**src/rtl/spi_target_pkg.sv**
```systemverilog
// ---------------------------------------------------------------------------
// spi_target_pkg
// Shared types and constants for the SPI target register bridge.
//   state_e        : transaction FSM states
//   CMD_RD_BIT     : bit of the command byte that selects read (1) / write (0)
//   MIN_SCK_RATIO  : smallest allowed f(CLK)/f(SPI_CCK) ratio
// ---------------------------------------------------------------------------
package spi_target_pkg;

  typedef enum logic [1:0] {
    ST_IDLE = 2'd0,
    ST_CMD  = 2'd1,
    ST_WR   = 2'd2,
    ST_RD   = 2'd3
  } state_e;

  localparam int CMD_RD_BIT    = 7;
  localparam int MIN_SCK_RATIO = 8;

endpackage

```
**src/rtl/spi_target_sync.sv**
```systemverilog
// ---------------------------------------------------------------------------
// spi_target_sync
// Brings the three SPI pins into the system clock domain and derives
// single-cycle SCK edge pulses. Every output is registered, so a pin edge
// shows up as a pulse SYNC_STAGES+1 clocks later, with SEL and MOSI aligned
// to the same pipeline depth.
// Ports:
//   i_clk, i_sysreset          system clock, synchronous active-high reset
//   i_spi_cck/ss_n/mosi        raw SPI pins
//   o_sck_rise, o_sck_fall     one-cycle pulses on synchronized SCK edges
//   o_sel                      synchronized select (= ~SS_N)
//   o_mosi_s                   synchronized MOSI
// ---------------------------------------------------------------------------
module spi_target_sync #(
  parameter int SYNC_STAGES = 2
) (
  input  logic i_clk,
  input  logic i_sysreset,
  input  logic i_spi_cck,
  input  logic i_spi_ss_n,
  input  logic i_spi_mosi,
  output logic o_sck_rise,
  output logic o_sck_fall,
  output logic o_sel,
  output logic o_mosi_s
);

  logic [SYNC_STAGES-1:0] r_sck_sync;
  logic [SYNC_STAGES-1:0] r_ss_n_sync;
  logic [SYNC_STAGES-1:0] r_mosi_sync;
  logic                   r_sck_d;
  logic                   r_sck_rise;
  logic                   r_sck_fall;
  logic                   r_sel;
  logic                   r_mosi_s;

  // NOTE: every flop here uses <= so each stage samples the previous stage's
  // old value; blocking assignments would collapse the chain into one flop.
  always_ff @(posedge i_clk) begin
    if (i_sysreset) begin
      // Idle pin levels, so reset release never looks like an SCK edge or a
      // select assertion.
      r_sck_sync  <= '0;
      r_ss_n_sync <= '1;
      r_mosi_sync <= '0;
      r_sck_d     <= 1'b0;
      r_sck_rise  <= 1'b0;
      r_sck_fall  <= 1'b0;
      r_sel       <= 1'b0;
      r_mosi_s    <= 1'b0;
    end else begin
      r_sck_sync  <= {r_sck_sync[SYNC_STAGES-2:0],  i_spi_cck};
      r_ss_n_sync <= {r_ss_n_sync[SYNC_STAGES-2:0], i_spi_ss_n};
      r_mosi_sync <= {r_mosi_sync[SYNC_STAGES-2:0], i_spi_mosi};
      r_sck_d     <= r_sck_sync[SYNC_STAGES-1];
      r_sck_rise  <= r_sck_sync[SYNC_STAGES-1] & ~r_sck_d;
      r_sck_fall  <= ~r_sck_sync[SYNC_STAGES-1] & r_sck_d;
      r_sel       <= ~r_ss_n_sync[SYNC_STAGES-1];
      r_mosi_s    <= r_mosi_sync[SYNC_STAGES-1];
    end
  end

  assign o_sck_rise = r_sck_rise;
  assign o_sck_fall = r_sck_fall;
  assign o_sel      = r_sel;
  assign o_mosi_s   = r_mosi_s;

endmodule

```
**src/rtl/spi_target_regs.sv**
```systemverilog
// ---------------------------------------------------------------------------
// spi_target_regs
// SPI mode-0 target bridging SPI frames onto a byte-wide register bus.
// Frame: command byte {rd_flag, addr[6:0]} followed by data bytes; the
// address auto-increments per data byte and wraps at 2^ADDR_W.
// Ports:
//   i_clk, i_sysreset            system clock, synchronous active-high reset
//   i_spi_cck/ss_n/mosi          SPI pins from the master (oversampled)
//   o_spi_miso, o_spi_miso_oe    serial read data and its output enable
//   o_reg_addr, o_reg_wdata      register bus address / write data
//   o_reg_wr, o_reg_rd           one-cycle write / read strobes
//   i_reg_rdata                  read data, valid one clock after o_reg_rd
//   o_busy                       transaction open (FSM not idle)
// ---------------------------------------------------------------------------
module spi_target_regs
  import spi_target_pkg::*;
#(
  parameter int ADDR_W      = 7,
  parameter int SYNC_STAGES = 2
) (
  input  logic              i_clk,
  input  logic              i_sysreset,
  input  logic              i_spi_cck,
  input  logic              i_spi_ss_n,
  input  logic              i_spi_mosi,
  output logic              o_spi_miso,
  output logic              o_spi_miso_oe,
  output logic [ADDR_W-1:0] o_reg_addr,
  output logic [7:0]        o_reg_wdata,
  output logic              o_reg_wr,
  output logic              o_reg_rd,
  input  logic [7:0]        i_reg_rdata,
  output logic              o_busy
);

  logic w_sck_rise;
  logic w_sck_fall;
  logic w_sel;
  logic w_mosi_s;

  spi_target_sync #(
    .SYNC_STAGES (SYNC_STAGES)
  ) u_sync (
    .i_clk      (i_clk),
    .i_sysreset (i_sysreset),
    .i_spi_cck  (i_spi_cck),
    .i_spi_ss_n (i_spi_ss_n),
    .i_spi_mosi (i_spi_mosi),
    .o_sck_rise (w_sck_rise),
    .o_sck_fall (w_sck_fall),
    .o_sel      (w_sel),
    .o_mosi_s   (w_mosi_s)
  );

  state_e            r_state;
  logic [2:0]        r_bit_cnt;
  logic [6:0]        r_shift;    // only 7 bits are kept; the 8th arrives live
  logic [7:0]        r_tx;
  logic [ADDR_W-1:0] r_addr;
  logic [7:0]        r_wdata;
  logic              r_wr;
  logic              r_rd;
  logic              r_rd_d;     // read data due on i_reg_rdata this cycle

  logic [7:0]        w_shift_next;
  logic              w_last_bit;

  assign w_shift_next = {r_shift, w_mosi_s};
  assign w_last_bit   = (r_bit_cnt == 3'd7);

  always_ff @(posedge i_clk) begin
    if (i_sysreset) begin
      r_state   <= ST_IDLE;
      r_bit_cnt <= '0;
      r_shift   <= '0;
      r_tx      <= '0;
      r_addr    <= '0;
      r_wdata   <= '0;
      r_wr      <= 1'b0;
      r_rd      <= 1'b0;
      r_rd_d    <= 1'b0;
    end else begin
      // Strobes default low, so any assignment below makes a one-cycle pulse.
      r_wr   <= 1'b0;
      r_rd   <= 1'b0;
      r_rd_d <= r_rd;

      if (!w_sel) begin
        // Dropping select abandons partial bytes and any pending read data.
        r_state <= ST_IDLE;
      end else begin
        case (r_state)
          ST_IDLE: begin
            r_bit_cnt <= '0;
            r_state   <= ST_CMD;
          end

          ST_CMD: begin
            if (w_sck_rise) begin
              r_shift   <= w_shift_next[6:0];
              r_bit_cnt <= r_bit_cnt + 3'd1;
              if (w_last_bit) begin
                r_addr <= w_shift_next[ADDR_W-1:0];
                if (w_shift_next[CMD_RD_BIT]) begin
                  r_rd    <= 1'b1;
                  r_state <= ST_RD;
                end else begin
                  r_state <= ST_WR;
                end
              end
            end
          end

          ST_WR: begin
            // Advance the address only after the strobe so the bus sees a
            // stable address for the whole write cycle.
            if (r_wr) begin
              r_addr <= r_addr + 1'b1;
            end
            if (w_sck_rise) begin
              r_shift   <= w_shift_next[6:0];
              r_bit_cnt <= r_bit_cnt + 3'd1;
              if (w_last_bit) begin
                r_wr    <= 1'b1;
                r_wdata <= w_shift_next;
              end
            end
          end

          ST_RD: begin
            // The falling edge right after a byte boundary (bit counter at 0)
            // launches the freshly loaded MSB, so it must not shift.
            if (r_rd_d) begin
              r_tx <= i_reg_rdata;
            end else if (w_sck_fall && (r_bit_cnt != 3'd0)) begin
              r_tx <= {r_tx[6:0], 1'b0};
            end
            if (w_sck_rise) begin
              r_bit_cnt <= r_bit_cnt + 3'd1;
              if (w_last_bit) begin
                r_addr <= r_addr + 1'b1;
                r_rd   <= 1'b1;
              end
            end
          end

          default: r_state <= ST_IDLE;
        endcase
      end
    end
  end

  assign o_spi_miso    = (r_state == ST_RD) & r_tx[7];
  assign o_spi_miso_oe = w_sel;
  assign o_reg_addr    = r_addr;
  assign o_reg_wdata   = r_wdata;
  assign o_reg_wr      = r_wr;
  assign o_reg_rd      = r_rd;
  assign o_busy        = (r_state != ST_IDLE);

endmodule

```
**config.mk**
```make
export PLATFORM = ihp-sg13g2
export DESIGN_NAME = spi_target_regs
export DESIGN_NICKNAME = d
export VERILOG_FILES = /design/src/rtl/spi_target_pkg.sv /design/src/rtl/spi_target_sync.sv /design/src/rtl/spi_target_regs.sv
export SDC_FILE = /design/constraint.sdc
export NUM_CORES = 1
export LEC_CHECK = 0
export BUFFER_PORTS_ARGS = -buffer_cell sg13g2_buf_4
export CORE_MARGIN = 20
export CORE_UTILIZATION = 60
export CTS_BUF_LIST = sg13g2_buf_4
export DETAILED_ROUTE_END_ITERATION = 12
export PLACE_DENSITY = 0.85
export RECOVER_POWER = 50
export SLEW_MARGIN = 10
export SYNTH_ARGS = -nofsm -noshare
export SYNTH_HDL_FRONTEND = slang
export SYNTH_SLANG_ARGS = --single-unit
```
**constraint.sdc**
```tcl
create_clock -name i_clk -period 3 [get_ports i_clk]
set_clock_uncertainty 0.2 [all_clocks]
set_input_delay 0.3 -clock i_clk [delete_from_list [all_inputs] [get_ports i_clk]]
set_output_delay 0.3 -clock i_clk [all_outputs]
set_load 0.01 [all_outputs]
```
==> results.txt, run 1 <==
----------------------------------------------------
[Critical path]
  Crit path buffers/inverters ... 1
  Endpoint of the most critical register-to-register path ... o_reg_addr[4]$_SDFFE_PP0P_
  Family of cells with the greatest summed delay on the critical path ... compound AO/OA/AOI/OAI gates
  Required time at the endpoint of the critical path ... 2.91 ns
  Critical register-to-register path startpoint ... r_state[1]$_SDFFE_PP0P_
  Setup crit start kind ... flip-flop
  Cell type of the slowest stage on the worst timing path ... sg13g2_a22oi_1
  Critical path's most frequent cell ... sg13g2_a21o_1
  CP Max Fanout ... 8
  Largest stage delay, worst path ... 0.26 ns
  Start-to-end type of the worst setup path ... reg -> reg
  Reg2Reg Depth ... 5
  Critical path, cell by cell ... nor2b_2 > a22oi_1 > buf_1 > a21o_1 > a21o_1
  Arrival time of the worst setup path ... 1.35 ns
  Worst setup slack for register-to-register paths ... 1.56 ns
  CP endpoint kind ... flip-flop

[Power]
  Combinational share of power ... 0.025
  Switching power ... 0.000159 W
  Internal power component ... 0.00101 W
  Pleak ... 116 nW
  Relative contribution of sequential cells to total power ... 0.755
  Clock power share ... 0.220
  Power per cell area ... 221 nW/um2
  Max rail drop VDD ... 2.47 mV
  Switching share of total power ... 0.136

[Finish]
  Most frequent cells in the layout ... sg13g2_dfrbpq_1, sg13g2_tiehi, sg13g2_nand2_1, sg13g2_buf_1, sg13g2_buf_4
  NumNets Final ... 354
  Antenna fix cells ... 0
  Area delta synth->final ... 20.0%
  Non-filler cells in the finished layout ... 346
  Fin util ... 0.781
  Fraction of layout instances using a drive strength above 1 ... 0.0780

[Floorplanning]
  Inserted tap cell count ... 0
  Ports placed on the boundary ... 33
  Die area ... 15,800 um2
  Core Box Area ... 6780 um2
  Die width ... 126 um
  Effective utilization at floorplan ... 0.651
  Core Rows ... 21
  Overall die height ... 126 um

[STA]
  Period utilization ... 0.479
  Worst setup slack after layout ... 1.56 ns
  Post-Route Setup TNS ... 0 ns
  Final number of setup-violating endpoints ... 0
  Number of hold violations in the final report ... 0
  Actual transition at the worst max-transition pin ... 0.317 ns
  Max-slew violation total from the final report ... 0
  Headroom to the max-slew limit ... 0.874
  Setup repair after global routing missed its margin ... false
  Final worst path period need ... 1.44 ns
  Upper clock frequency limit ... 696 MHz
  Post-route worst hold slack ... 0.0227 ns
  Max-fanout violation count ... 0

[Synthesis]
  Area of the mapped netlist ... 4410 um2
  Part of the Yosys area used for sequential elements ... 0.544
  Number of distinct library cells after synthesis ... 31
  Synthesized netlist cell count ... 251
  Syn_area_per_cell ... 17.6 um2
  Total of flip-flops plus latches after synthesis ... 49
  Yosys Warn Count ... 1

[Worst hold path]
  Hold-critical path depth ... 2
  Hold path endpoint ... u_sync.r_sck_sync[0]$_SDFF_PP0_
  Worst hold start ... i_spi_cck
  Classification of the worst-slack hold path ... in -> reg

[Clocking]
  CTS Root Cell ... sg13g2_buf_4
  CTS Hold Buffers Added ... 0
  Latest clock arrival within the worst-skew pair ... 0.23 ns
  Longest Clk Path Bufs ... 2
  Post-CTS setup buffers ... 0
  Number of buffers inserted during clock tree synthesis ... 9
  Clock sinks ... 49
  Count of instances resized after the clock tree is built ... 0
  Clock slew seen by the registers of the worst setup and hold paths ... 0.05 ns
  TritonCTS clock tree ... built
  Number of levels the H-tree was split into ... 3

[Placement]
  HPWL after detailed placement ... 5220 um
  Final Wtd Congestion ... 0.483
  Post-Place Setup Slack ... 1.59 ns
  IO Port Bufs ... 32
  Placed insts ... 330

[Detailed routing]
  Via-per-instance ratio ... 5.51
  Antenna violation net count after detailed routing ... 0
  DR DRC count ... 0
  Post-detailed-route wirelength per cell ... 19.7 um
  Total number of vias ... 1,908
  Initial DRT Pass Iterations ... 4
  Detailed router's first-iteration violation count ... 89
  Routed Wire Length ... 6820 um

[GRT]
  Antenna violations before repair ... 0
  Gr ovfl total ... 0
  Pin count of the biggest net entering global routing ... 9
  Via count of the first global-routing pass ... 1,841
  Global-route wire length before repair ... 11,000 um
  Global-route usage over all layers ... 0.0613

[Status]
  Result of the run ... finished clean

[Run]
  Number of max-capacitance violations reported ... 0

----------------------------------------------------
==> cell families (layout without fill, tap and decap cells) <==
family,Yosys count,after routing,synth area share
other,1,49,0.00164
AND/OR/NAND/NOR,103,103,0.224
AO/OA/AOI/OAI,54,54,0.123
flip-flops,49,49,0.544
XOR/XNOR,1,1,0.00329
multiplexers,13,13,0.0534
buffers and inverters,30,77,0.0514
==> per-stage QoR <==
| step | area, um2 | total power [W] |
|---|---|---|
| floorplan | 4760 | 0.000913 |
| global placement | 5190 | 0.000926 |
| detailed placement | 5190 | 0.000926 |
| CTS | 5360 | 0.00118 |
| global route | 5300 | 0.00120 |
| finish | 5300 | 0.00117 |
==> worst max path at each step <==
stage / slack, ns / start / cells past startpoint / end
after floorplan: 1.82 / u_sync.o_sck_rise$_SDFF_PP0_ / 5 / o_reg_addr[4]$_SDFFE_PP0P_
after global placement: 1.62 / u_sync.o_sck_rise$_SDFF_PP0_ / 5 / o_reg_addr[5]$_SDFFE_PP0P_
after detailed placement: 1.59 / u_sync.o_sck_rise$_SDFF_PP0_ / 5 / o_reg_addr[4]$_SDFFE_PP0P_
after CTS: 1.58 / r_state[1]$_SDFFE_PP0P_ / 5 / o_reg_addr[4]$_SDFFE_PP0P_
after global routing: 1.49 / r_state[1]$_SDFFE_PP0P_ / 6 / o_reg_addr[5]$_SDFFE_PP0P_
final: 1.56 / r_state[1]$_SDFFE_PP0P_ / 5 / o_reg_addr[4]$_SDFFE_PP0P_
==> cells in the mapped netlist, drive strengths merged <==
library cell	number	share of area
inv	13	0.016
and3	4	0.012
a21oi	22	0.046
nand3b	10	0.029
nand4	7	0.017
mux2	13	0.053
nor2b	12	0.025
buf	17	0.035
or3	1	0.0029
tiehi	1	0.0016
o21ai	18	0.037
and4	2	0.0070
nand2	24	0.039
a21o	12	0.035
nor3	5	0.010
dfrbpq	49	0.54
nor4	5	0.012
or4	5	0.016
or2	4	0.0082
xor2	1	0.0033
nor2	13	0.021
nand2b	2	0.0041
and2	5	0.010
a22oi	2	0.0049
nand3	4	0.0082
==> registers in the layout, summed over array words and instances, names as in the netlist, 2 cells and up <==
name / cells
r_state: 2
o_reg_wdata: 8
o_reg_addr: 7
u_sync.r_sck_sync: 2
r_shift: 7
u_sync.r_ss_n_sync: 2
r_bit_cnt: 3
u_sync.r_mosi_sync: 2
r_tx: 8
==> layer usage <==
metal / part of all wire / global-route usage / wire [um]
Metal5: 0.0053 / 0 / 36
Metal4: 0.030 / 0 / 208
Metal3: 0.42 / 0.0919 / 2850
Metal2: 0.55 / 0.162 / 3730
==> layout make-up <==
type                    count  area (um2)
flip-flops and latches     49        2400
multi-input cells         171        1780
fillers                   297        1480
repair buffers             48         523
tie cells                  49         356
clock buffers               9         131
inverters                  13        70.8
clock inverters             7        38.1
==> power by group through the flow <==
stage	sequential [W]	clock (W)	combinational, W
after floorplan	0.000897	0	0.0000161
after global placement	0.000897	0	0.0000282
after detailed placement	0.000897	0	0.0000285
after CTS	0.000885	0.000267	0.0000286
after global routing	0.000884	0.000286	0.0000332
final	0.000885	0.000258	0.0000292
No activity file was read; power rests on OpenSTA's default activity.
==> run 2, diff against run 1 <==
Settings changed: CORE_UTILIZATION 60 to 53, PLACE_DENSITY 0.85 to 0.79.
Clock period 3 ns to 1.3 ns, I/O delays scaled along.
==> run 2 against run 1 <==
Compared with the run above: highest routed layer is now Metal4; maximum frequency is 15% higher; wire length increased by 6.9%; critical path type unchanged; first-iteration DRC count up 29%.
==> results.txt, run 2 (synthesis gave the netlist of run 1 again) <==
----------------------------------------------------
[Status]
  Result of the run ... finished clean

[Critical path]
  Endpoint of the most critical register-to-register path ... o_reg_addr[1]$_SDFFE_PP0P_
  CP Max Fanout ... 7 (-1)
  Crit path buffers/inverters ... 1 (unchanged)
  Largest stage delay, worst path ... 0.25 ns (about the same)
  Critical path, cell by cell ... nor2b_2 > a22oi_1 > buf_1 > or4_1 > nand4_1
  Critical register-to-register path startpoint ... r_state[1]$_SDFFE_PP0P_
  CP endpoint kind ... flip-flop
  Start-to-end type of the worst setup path ... reg -> reg
  Required time at the endpoint of the critical path ... 1.21 ns (-1.70 ns)
  Setup crit start kind ... flip-flop
  Cell type of the slowest stage on the worst timing path ... sg13g2_dfrbpq_1
  Family of cells with the greatest summed delay on the critical path ... simple AND/OR/NAND/NOR gates
  Worst setup slack for register-to-register paths ... 0.05 ns (-1.51 ns)
  Reg2Reg Depth ... 5 (unchanged)
  Arrival time of the worst setup path ... 1.15 ns (-0.20 ns)

[GRT]
  Global-route wire length before repair ... 11,800 um (+7.4%)
  Via count of the first global-routing pass ... 1,917 (+4.1%)
  Global-route usage over all layers ... 0.0611 (-0.000159)
  Gr ovfl total ... 0 (unchanged)
  Antenna violations before repair ... 0 (unchanged)
  Pin count of the biggest net entering global routing ... 9 (unchanged)

[STA]
  Max-slew violation total from the final report ... 0 (unchanged)
  Final number of setup-violating endpoints ... 0 (unchanged)
  Final worst path period need ... 1.25 ns (-0.191 ns)
  Actual transition at the worst max-transition pin ... 0.186 ns (-0.131 ns)
  Setup repair after global routing missed its margin ... false
  Post-route worst hold slack ... 0.00464 ns (-0.0181 ns)
  Headroom to the max-slew limit ... 0.926 (+0.0524)
  Period utilization ... 0.958 (+0.479)
  Number of hold violations in the final report ... 0 (unchanged)
  Post-Route Setup TNS ... 0 ns (unchanged)
  Max-fanout violation count ... 0 (unchanged)
  Upper clock frequency limit ... 803 MHz (+15%)

[Clocking]
  Longest Clk Path Bufs ... 2 (unchanged)
  CTS Root Cell ... sg13g2_buf_4
  Latest clock arrival within the worst-skew pair ... 0.23 ns (about the same)
  Clock sinks ... 49 (unchanged)
  Number of buffers inserted during clock tree synthesis ... 9 (unchanged)
  TritonCTS clock tree ... built
  Number of levels the H-tree was split into ... 3 (unchanged)
  Clock slew seen by the registers of the worst setup and hold paths ... 0.05 ns (about the same)

[Detailed routing]
  DR DRC count ... 0 (unchanged)
  Initial DRT Pass Iterations ... 4 (unchanged)
  Total number of vias ... 1,978 (+3.7%)
  Uppermost signal routing layer after detailed routing ... Metal4
  Detailed router's first-iteration violation count ... 115 (+29%)
  Post-detailed-route wirelength per cell ... 20.1 um (+2.2%)
  Detailed-routing wirelength on Metal2 ... 4000 um (+7.3%)
  Total length of routed Metal4 wires ... 220 um (+5.8%)
  Via-per-instance ratio ... 5.46 (-0.91%)
  Metal3 wire len ... 3070 um (+7.7%)
  Routed Wire Length ... 7290 um (+6.9%)
  Antenna violation net count after detailed routing ... 0 (unchanged)

[Worst hold path]
  Worst hold start ... i_reg_rdata[2]
  Classification of the worst-slack hold path ... in -> reg
  Hold-critical path depth ... 4 (+2)
  Hold path endpoint ... r_tx[2]$_SDFFE_PP0P_

[Finish]
  Area of all sequential standard cells ... 2400 um2 (about the same)
  Antenna fix cells ... 0 (unchanged)
  Most frequent standard cell in the layout excluding fill and tap cells ... sg13g2_tiehi
  Most frequent cells in the layout ... sg13g2_tiehi, sg13g2_dfrbpq_1, sg13g2_buf_4
  Fraction of layout instances using a drive strength above 1 ... 0.113 (+0.0352)
  NumNets Final ... 370 (+4.5%)
  Number of fill cells ... 397 (+34%)
  Area of combinational cells with multiple inputs ... 1780 um2 (unchanged)
  Area delta synth->final ... 26.0%

[Floorplanning]
  Ports placed on the boundary ... 33 (unchanged)
  Core Box Area ... 7890 um2 (+16%)
  Core Rows ... 23 (+9.5%)
  Die area ... 17,200 um2 (+8.9%)
  Inserted tap cell count ... 0 (unchanged)
  Effective utilization at floorplan ... 0.560 (-0.0912)
  Overall die height ... 131 um (+4.4%)
  Die width ... 131 um (+4.4%)

[Power]
  Power per cell area ... 492 nW/um2 (+120%)
  Pleak ... 170 nW (+46%)
  Max rail drop VDD ... 3.62 mV (+47%)

[Run]
  Number of max-capacitance violations reported ... 0 (unchanged)

[Placement]
  Final Wtd Congestion ... 0.475 (-1.7%)
  HPWL after detailed placement ... 5590 um (+7.1%)
  IO Port Bufs ... 32 (unchanged)

----------------------------------------------------
## run 2: what timing repair did
| action | 4_1_cts | 5_1_grt |
|---|---|---|
| hold buffers | 8 | 0 |
| endpoints found under the setup margin | 0 | 11 |
| setup buffers | 0 | 2 |
| hold endpoints to repair | 10 | 0 |
| gates resized for setup | 0 | 7 |
## run 2: final cells by class
type	count	area share
inverter	13	0.0130
tie	49	0.0639
multi-input combinational	171	0.320
timing repair buffer	64	0.141
clock inverter	7	0.00685
sequential	49	0.432
clock buffer	9	0.0235
## run 2: through the flow
| step | power [W] | util | setup WS (ns) | std cells | instance area (um2) |
|---|---|---|---|---|---|
| 5_1_grt | 0.00282 | 0.705 | 0.000877 | 362 | 5560 |
| 3_5_place_dp | 0.00214 | 0.666 | 0.0413 | 336 | 5260 |
| 2_1_floorplan | 0.00211 | - | 0.118 | 299 | 4760 |
| 4_1_cts | 0.00275 | 0.704 | 0.0276 | 360 | 5560 |
| 3_3_place_gp | 0.00214 | 0.666 | 0.0686 | 336 | 5260 |
| 6_report | 0.00274 | 0.705 | 0.0550 | 362 | 5560 |
## run 2: worst register-to-register path, stage by stage, from the launching register on
cell and delay (ns):
sg13g2_dfrbpq_1 0.25, sg13g2_nor2b_2 0.17, sg13g2_a22oi_1 0.11, sg13g2_buf_1 0.15, sg13g2_or4_1 0.20, sg13g2_nand4_1 0.05
## run 2: how the worst max path moves through the flow
stage                                 start                         end  slack, ns  cells after the start
2_1_floorplan  u_sync.o_sck_rise$_SDFF_PP0_  o_reg_addr[4]$_SDFFE_PP0P_       0.12                      5
3_3_place_gp        r_state[1]$_SDFFE_PP0P_  o_reg_addr[5]$_SDFFE_PP0P_       0.07                      5
3_5_place_dp        r_state[1]$_SDFFE_PP0P_  o_reg_addr[5]$_SDFFE_PP0P_       0.04                      5
4_1_cts             r_state[1]$_SDFFE_PP0P_  o_reg_addr[5]$_SDFFE_PP0P_       0.03                      6
5_1_grt             r_state[1]$_SDFFE_PP0P_  o_reg_addr[5]$_SDFFE_PP0P_     0.0009                      5
6_report            r_state[1]$_SDFFE_PP0P_  o_reg_addr[1]$_SDFFE_PP0P_       0.05                      5
## run 2: per-layer routing
metal,global-route usage,vias up
Metal1,-,1073
Metal2,0.167,858
Metal3,0.0878,47
Metal4,0,0
Metal5,0,-
## run 2: where the power goes
part	internal, W	switching [W]
clock network	0.000271	0.000336
registers	0.00204	0.00000373
logic	0.0000423	0.0000432
==> run 3, diff against run 2 <==
Settings changed: CORE_ASPECT_RATIO set to 1.75.
==> run 3 against run 2 <==
Compared with the run above: hold slack better by 0.030 ns; core utilization is 0.65 points lower; largest power group unchanged; combinational power is 8.9% higher.
==> results.txt, run 3 (synthesis gave the netlist of run 1 again) <==
----------------------------------------------------
[Status]
  Result of the run ... finished clean

[Worst hold path]
  Classification of the worst-slack hold path ... reg -> reg
  Hold-critical path depth ... 1 (-3)
  Worst hold start ... u_sync.r_ss_n_sync[1]$_SDFF_PP1_
  Hold path endpoint ... u_sync.o_sel$_SDFF_PP0_

[Detailed routing]
  Total length of routed Metal4 wires ... 484 um (+120%)
  Routed Wire Length ... 7480 um (+2.6%)
  Metal3 wire len ... 2660 um (-13%)
  Initial DRT Pass Iterations ... 4 (unchanged)
  Post-detailed-route wirelength per cell ... 20.6 um (+2.1%)
  Via-per-instance ratio ... 5.59 (+2.4%)
  Antenna violation net count after detailed routing ... 0 (unchanged)
  Detailed-routing wirelength on Metal2 ... 4340 um (+8.3%)
  DR DRC count ... 0 (unchanged)
  Detailed router's first-iteration violation count ... 110 (-4.3%)
  Total number of vias ... 2,036 (+2.9%)

[GRT]
  Global-route wire length before repair ... 12,100 um (+2.4%)
  Via count of the first global-routing pass ... 1,908 (-0.47%)
  Pin count of the biggest net entering global routing ... 9 (unchanged)
  Global-route usage over all layers ... 0.0633 (+0.00217)
  Antenna violations before repair ... 0 (unchanged)
  Gr ovfl total ... 0 (unchanged)

[Floorplanning]
  Die width ... 109 um (-17%)
  Core Rows ... 31 (+35%)
  Die area ... 17,500 um2 (+1.7%)
  Ports placed on the boundary ... 33 (unchanged)
  Core Box Area ... 8040 um2 (+2.0%)
  Overall die height ... 161 um (+22%)
  Inserted tap cell count ... 0 (unchanged)
  Effective utilization at floorplan ... 0.549 (-0.0109)

[Finish]
  NumNets Final ... 372 (+0.54%)
  Fraction of layout instances using a drive strength above 1 ... 0.115 (+0.00212)
  Most frequent cells in the layout ... sg13g2_tiehi, sg13g2_dfrbpq_1, sg13g2_nand2_1
  Fin util ... 0.699 (-0.00646)
  Most frequent standard cell in the layout excluding fill and tap cells ... sg13g2_tiehi
  Number of fill cells ... 396 (-0.25%)
  Antenna fix cells ... 0 (unchanged)
  Area delta synth->final ... 27.3%

[Critical path]
  Start-to-end type of the worst setup path ... in -> reg
  Reg2Reg Depth ... 6 (+1)
  CP Max Fanout ... 7 (unchanged)
  Family of cells with the greatest summed delay on the critical path ... buffers and inverters
  CP endpoint kind ... flip-flop
  Crit path buffers/inverters ... 4 (+3)
  Cell type of the slowest stage on the worst timing path ... sg13g2_dlygate4sd3_1
  Critical path, cell by cell ... dlygate4sd3_1 > buf_4 > inv_1 > buf_1 > nand4_1 > o21ai_1 > a21o_1
  Setup crit start kind ... input pin
  Worst setup slack for register-to-register paths ... 0.08 ns (+0.03 ns)
  Required time at the endpoint of the critical path ... 1.22 ns (about the same)
  Endpoint of the most critical register-to-register path ... o_reg_addr[2]$_SDFFE_PP0P_
  Largest stage delay, worst path ... 0.36 ns (+0.11 ns)
  Arrival time of the worst setup path ... 1.17 ns (+0.02 ns)
  Critical register-to-register path startpoint ... r_bit_cnt[0]$_SDFFE_PP0P_

[Clocking]
  Clock slew seen by the registers of the worst setup and hold paths ... 0.05 ns (about the same)
  Latest clock arrival within the worst-skew pair ... 0.24 ns (about the same)
  Number of buffers inserted during clock tree synthesis ... 9 (unchanged)
  Number of levels the H-tree was split into ... 3 (unchanged)
  Longest Clk Path Bufs ... 2 (unchanged)
  TritonCTS clock tree ... built
  CTS Root Cell ... sg13g2_buf_4
  Clock sinks ... 49 (unchanged)

[STA]
  Final number of setup-violating endpoints ... 0 (unchanged)
  Headroom to the max-slew limit ... 0.916 (-0.0104)
  Final worst path period need ... 1.24 ns (-0.00288 ns)
  Actual transition at the worst max-transition pin ... 0.212 ns (+0.0261 ns)
  Period utilization ... 0.955 (-0.00221)
  Max-fanout violation count ... 0 (unchanged)
  Max-slew violation total from the final report ... 0 (unchanged)
  Upper clock frequency limit ... 805 MHz (+0.23%)
  Worst setup slack after layout ... 0.0579 ns (+0.00288 ns)
  Number of hold violations in the final report ... 0 (unchanged)

[Placement]
  HPWL after detailed placement ... 5670 um (+1.3%)
  Post-Place Setup Slack ... 0.0695 ns (+0.0282 ns)
  Final Wtd Congestion ... 0.519 (+9.3%)
  IO Port Bufs ... 32 (unchanged)

[Power]
  Pleak ... 178 nW (+5.0%)
  Max rail drop VDD ... 4.25 mV (+17%)
  Power per cell area ... 488 nW/um2 (-0.83%)

[Run]
  Number of max-capacitance violations reported ... 0 (unchanged)

----------------------------------------------------
## run 3: metrics by stage
step | power (W) | hold WS [ns] | area [um2] | TNS (ns) | instances
global route | 0.00283 | 0.0503 | 5620 | -0.0320 | 364
CTS | 0.00276 | 0.00190 | 5600 | 0 | 362
global placement | 0.00214 | 0.0224 | 5250 | 0 | 335
detailed placement | 0.00214 | 0.0257 | 5250 | 0 | 335
finish | 0.00274 | 0.0350 | 5620 | 0 | 364
floorplan | 0.00211 | 0.0191 | 4760 | 0 | 299
## run 3: how the worst max path moves through the flow
stage                            startpoint  cells after the start  slack [ns]                           to
2_1_floorplan  u_sync.o_sck_rise$_SDFF_PP0_                      5        0.12   o_reg_addr[4]$_SDFFE_PP0P_
3_3_place_gp      r_bit_cnt[0]$_SDFFE_PP0P_                      5        0.09   o_reg_addr[4]$_SDFFE_PP0P_
3_5_place_dp      r_bit_cnt[0]$_SDFFE_PP0P_                      6        0.07   o_reg_addr[2]$_SDFFE_PP0P_
4_1_cts             r_state[1]$_SDFFE_PP0P_                      5        0.05  o_reg_wdata[6]$_SDFFE_PP0P_
5_1_grt             u_sync.o_sel$_SDFF_PP0_                      5       -0.01         r_tx[5]$_SDFFE_PP0P_
6_report                         i_sysreset                      7        0.06   o_reg_addr[4]$_SDFFE_PP0P_
## run 3: final cells by class
class	count	area (um2)	area share
Timing Repair Buffer	66	818	0.146
Inverter	13	72.6	0.0129
Clock buffer	9	131	0.0232
Multi-Input combinational cell	171	1800	0.320
Clock inverter	7	38.1	0.00678
Tie cell	49	356	0.0633
Sequential cell	49	2410	0.429
## run 3: what timing repair did
item	CTS	global route
endpoints found under the setup margin	0	13
endpoints found under the hold margin	15	1
hold buffers	11	1
resized for setup	0	10
setup buffers	0	1
## run 3: power breakdown
| group | internal [W] | switching (W) |
|---|---|---|
| sequential | 0.00204 | 0.00000395 |
| clock | 0.000271 | 0.000333 |
| combinational | 0.0000484 | 0.0000448 |
| total | 0.00236 | 0.000382 |
## run 3: layer usage
metal | vias to the layer above | global-route usage | share of wire
Metal5 | - | 0 | 0
Metal1 | 1081 | - | -
Metal4 | 0 | 0.000278 | 0.065
Metal3 | 74 | 0.0744 | 0.36
Metal2 | 881 | 0.196 | 0.58
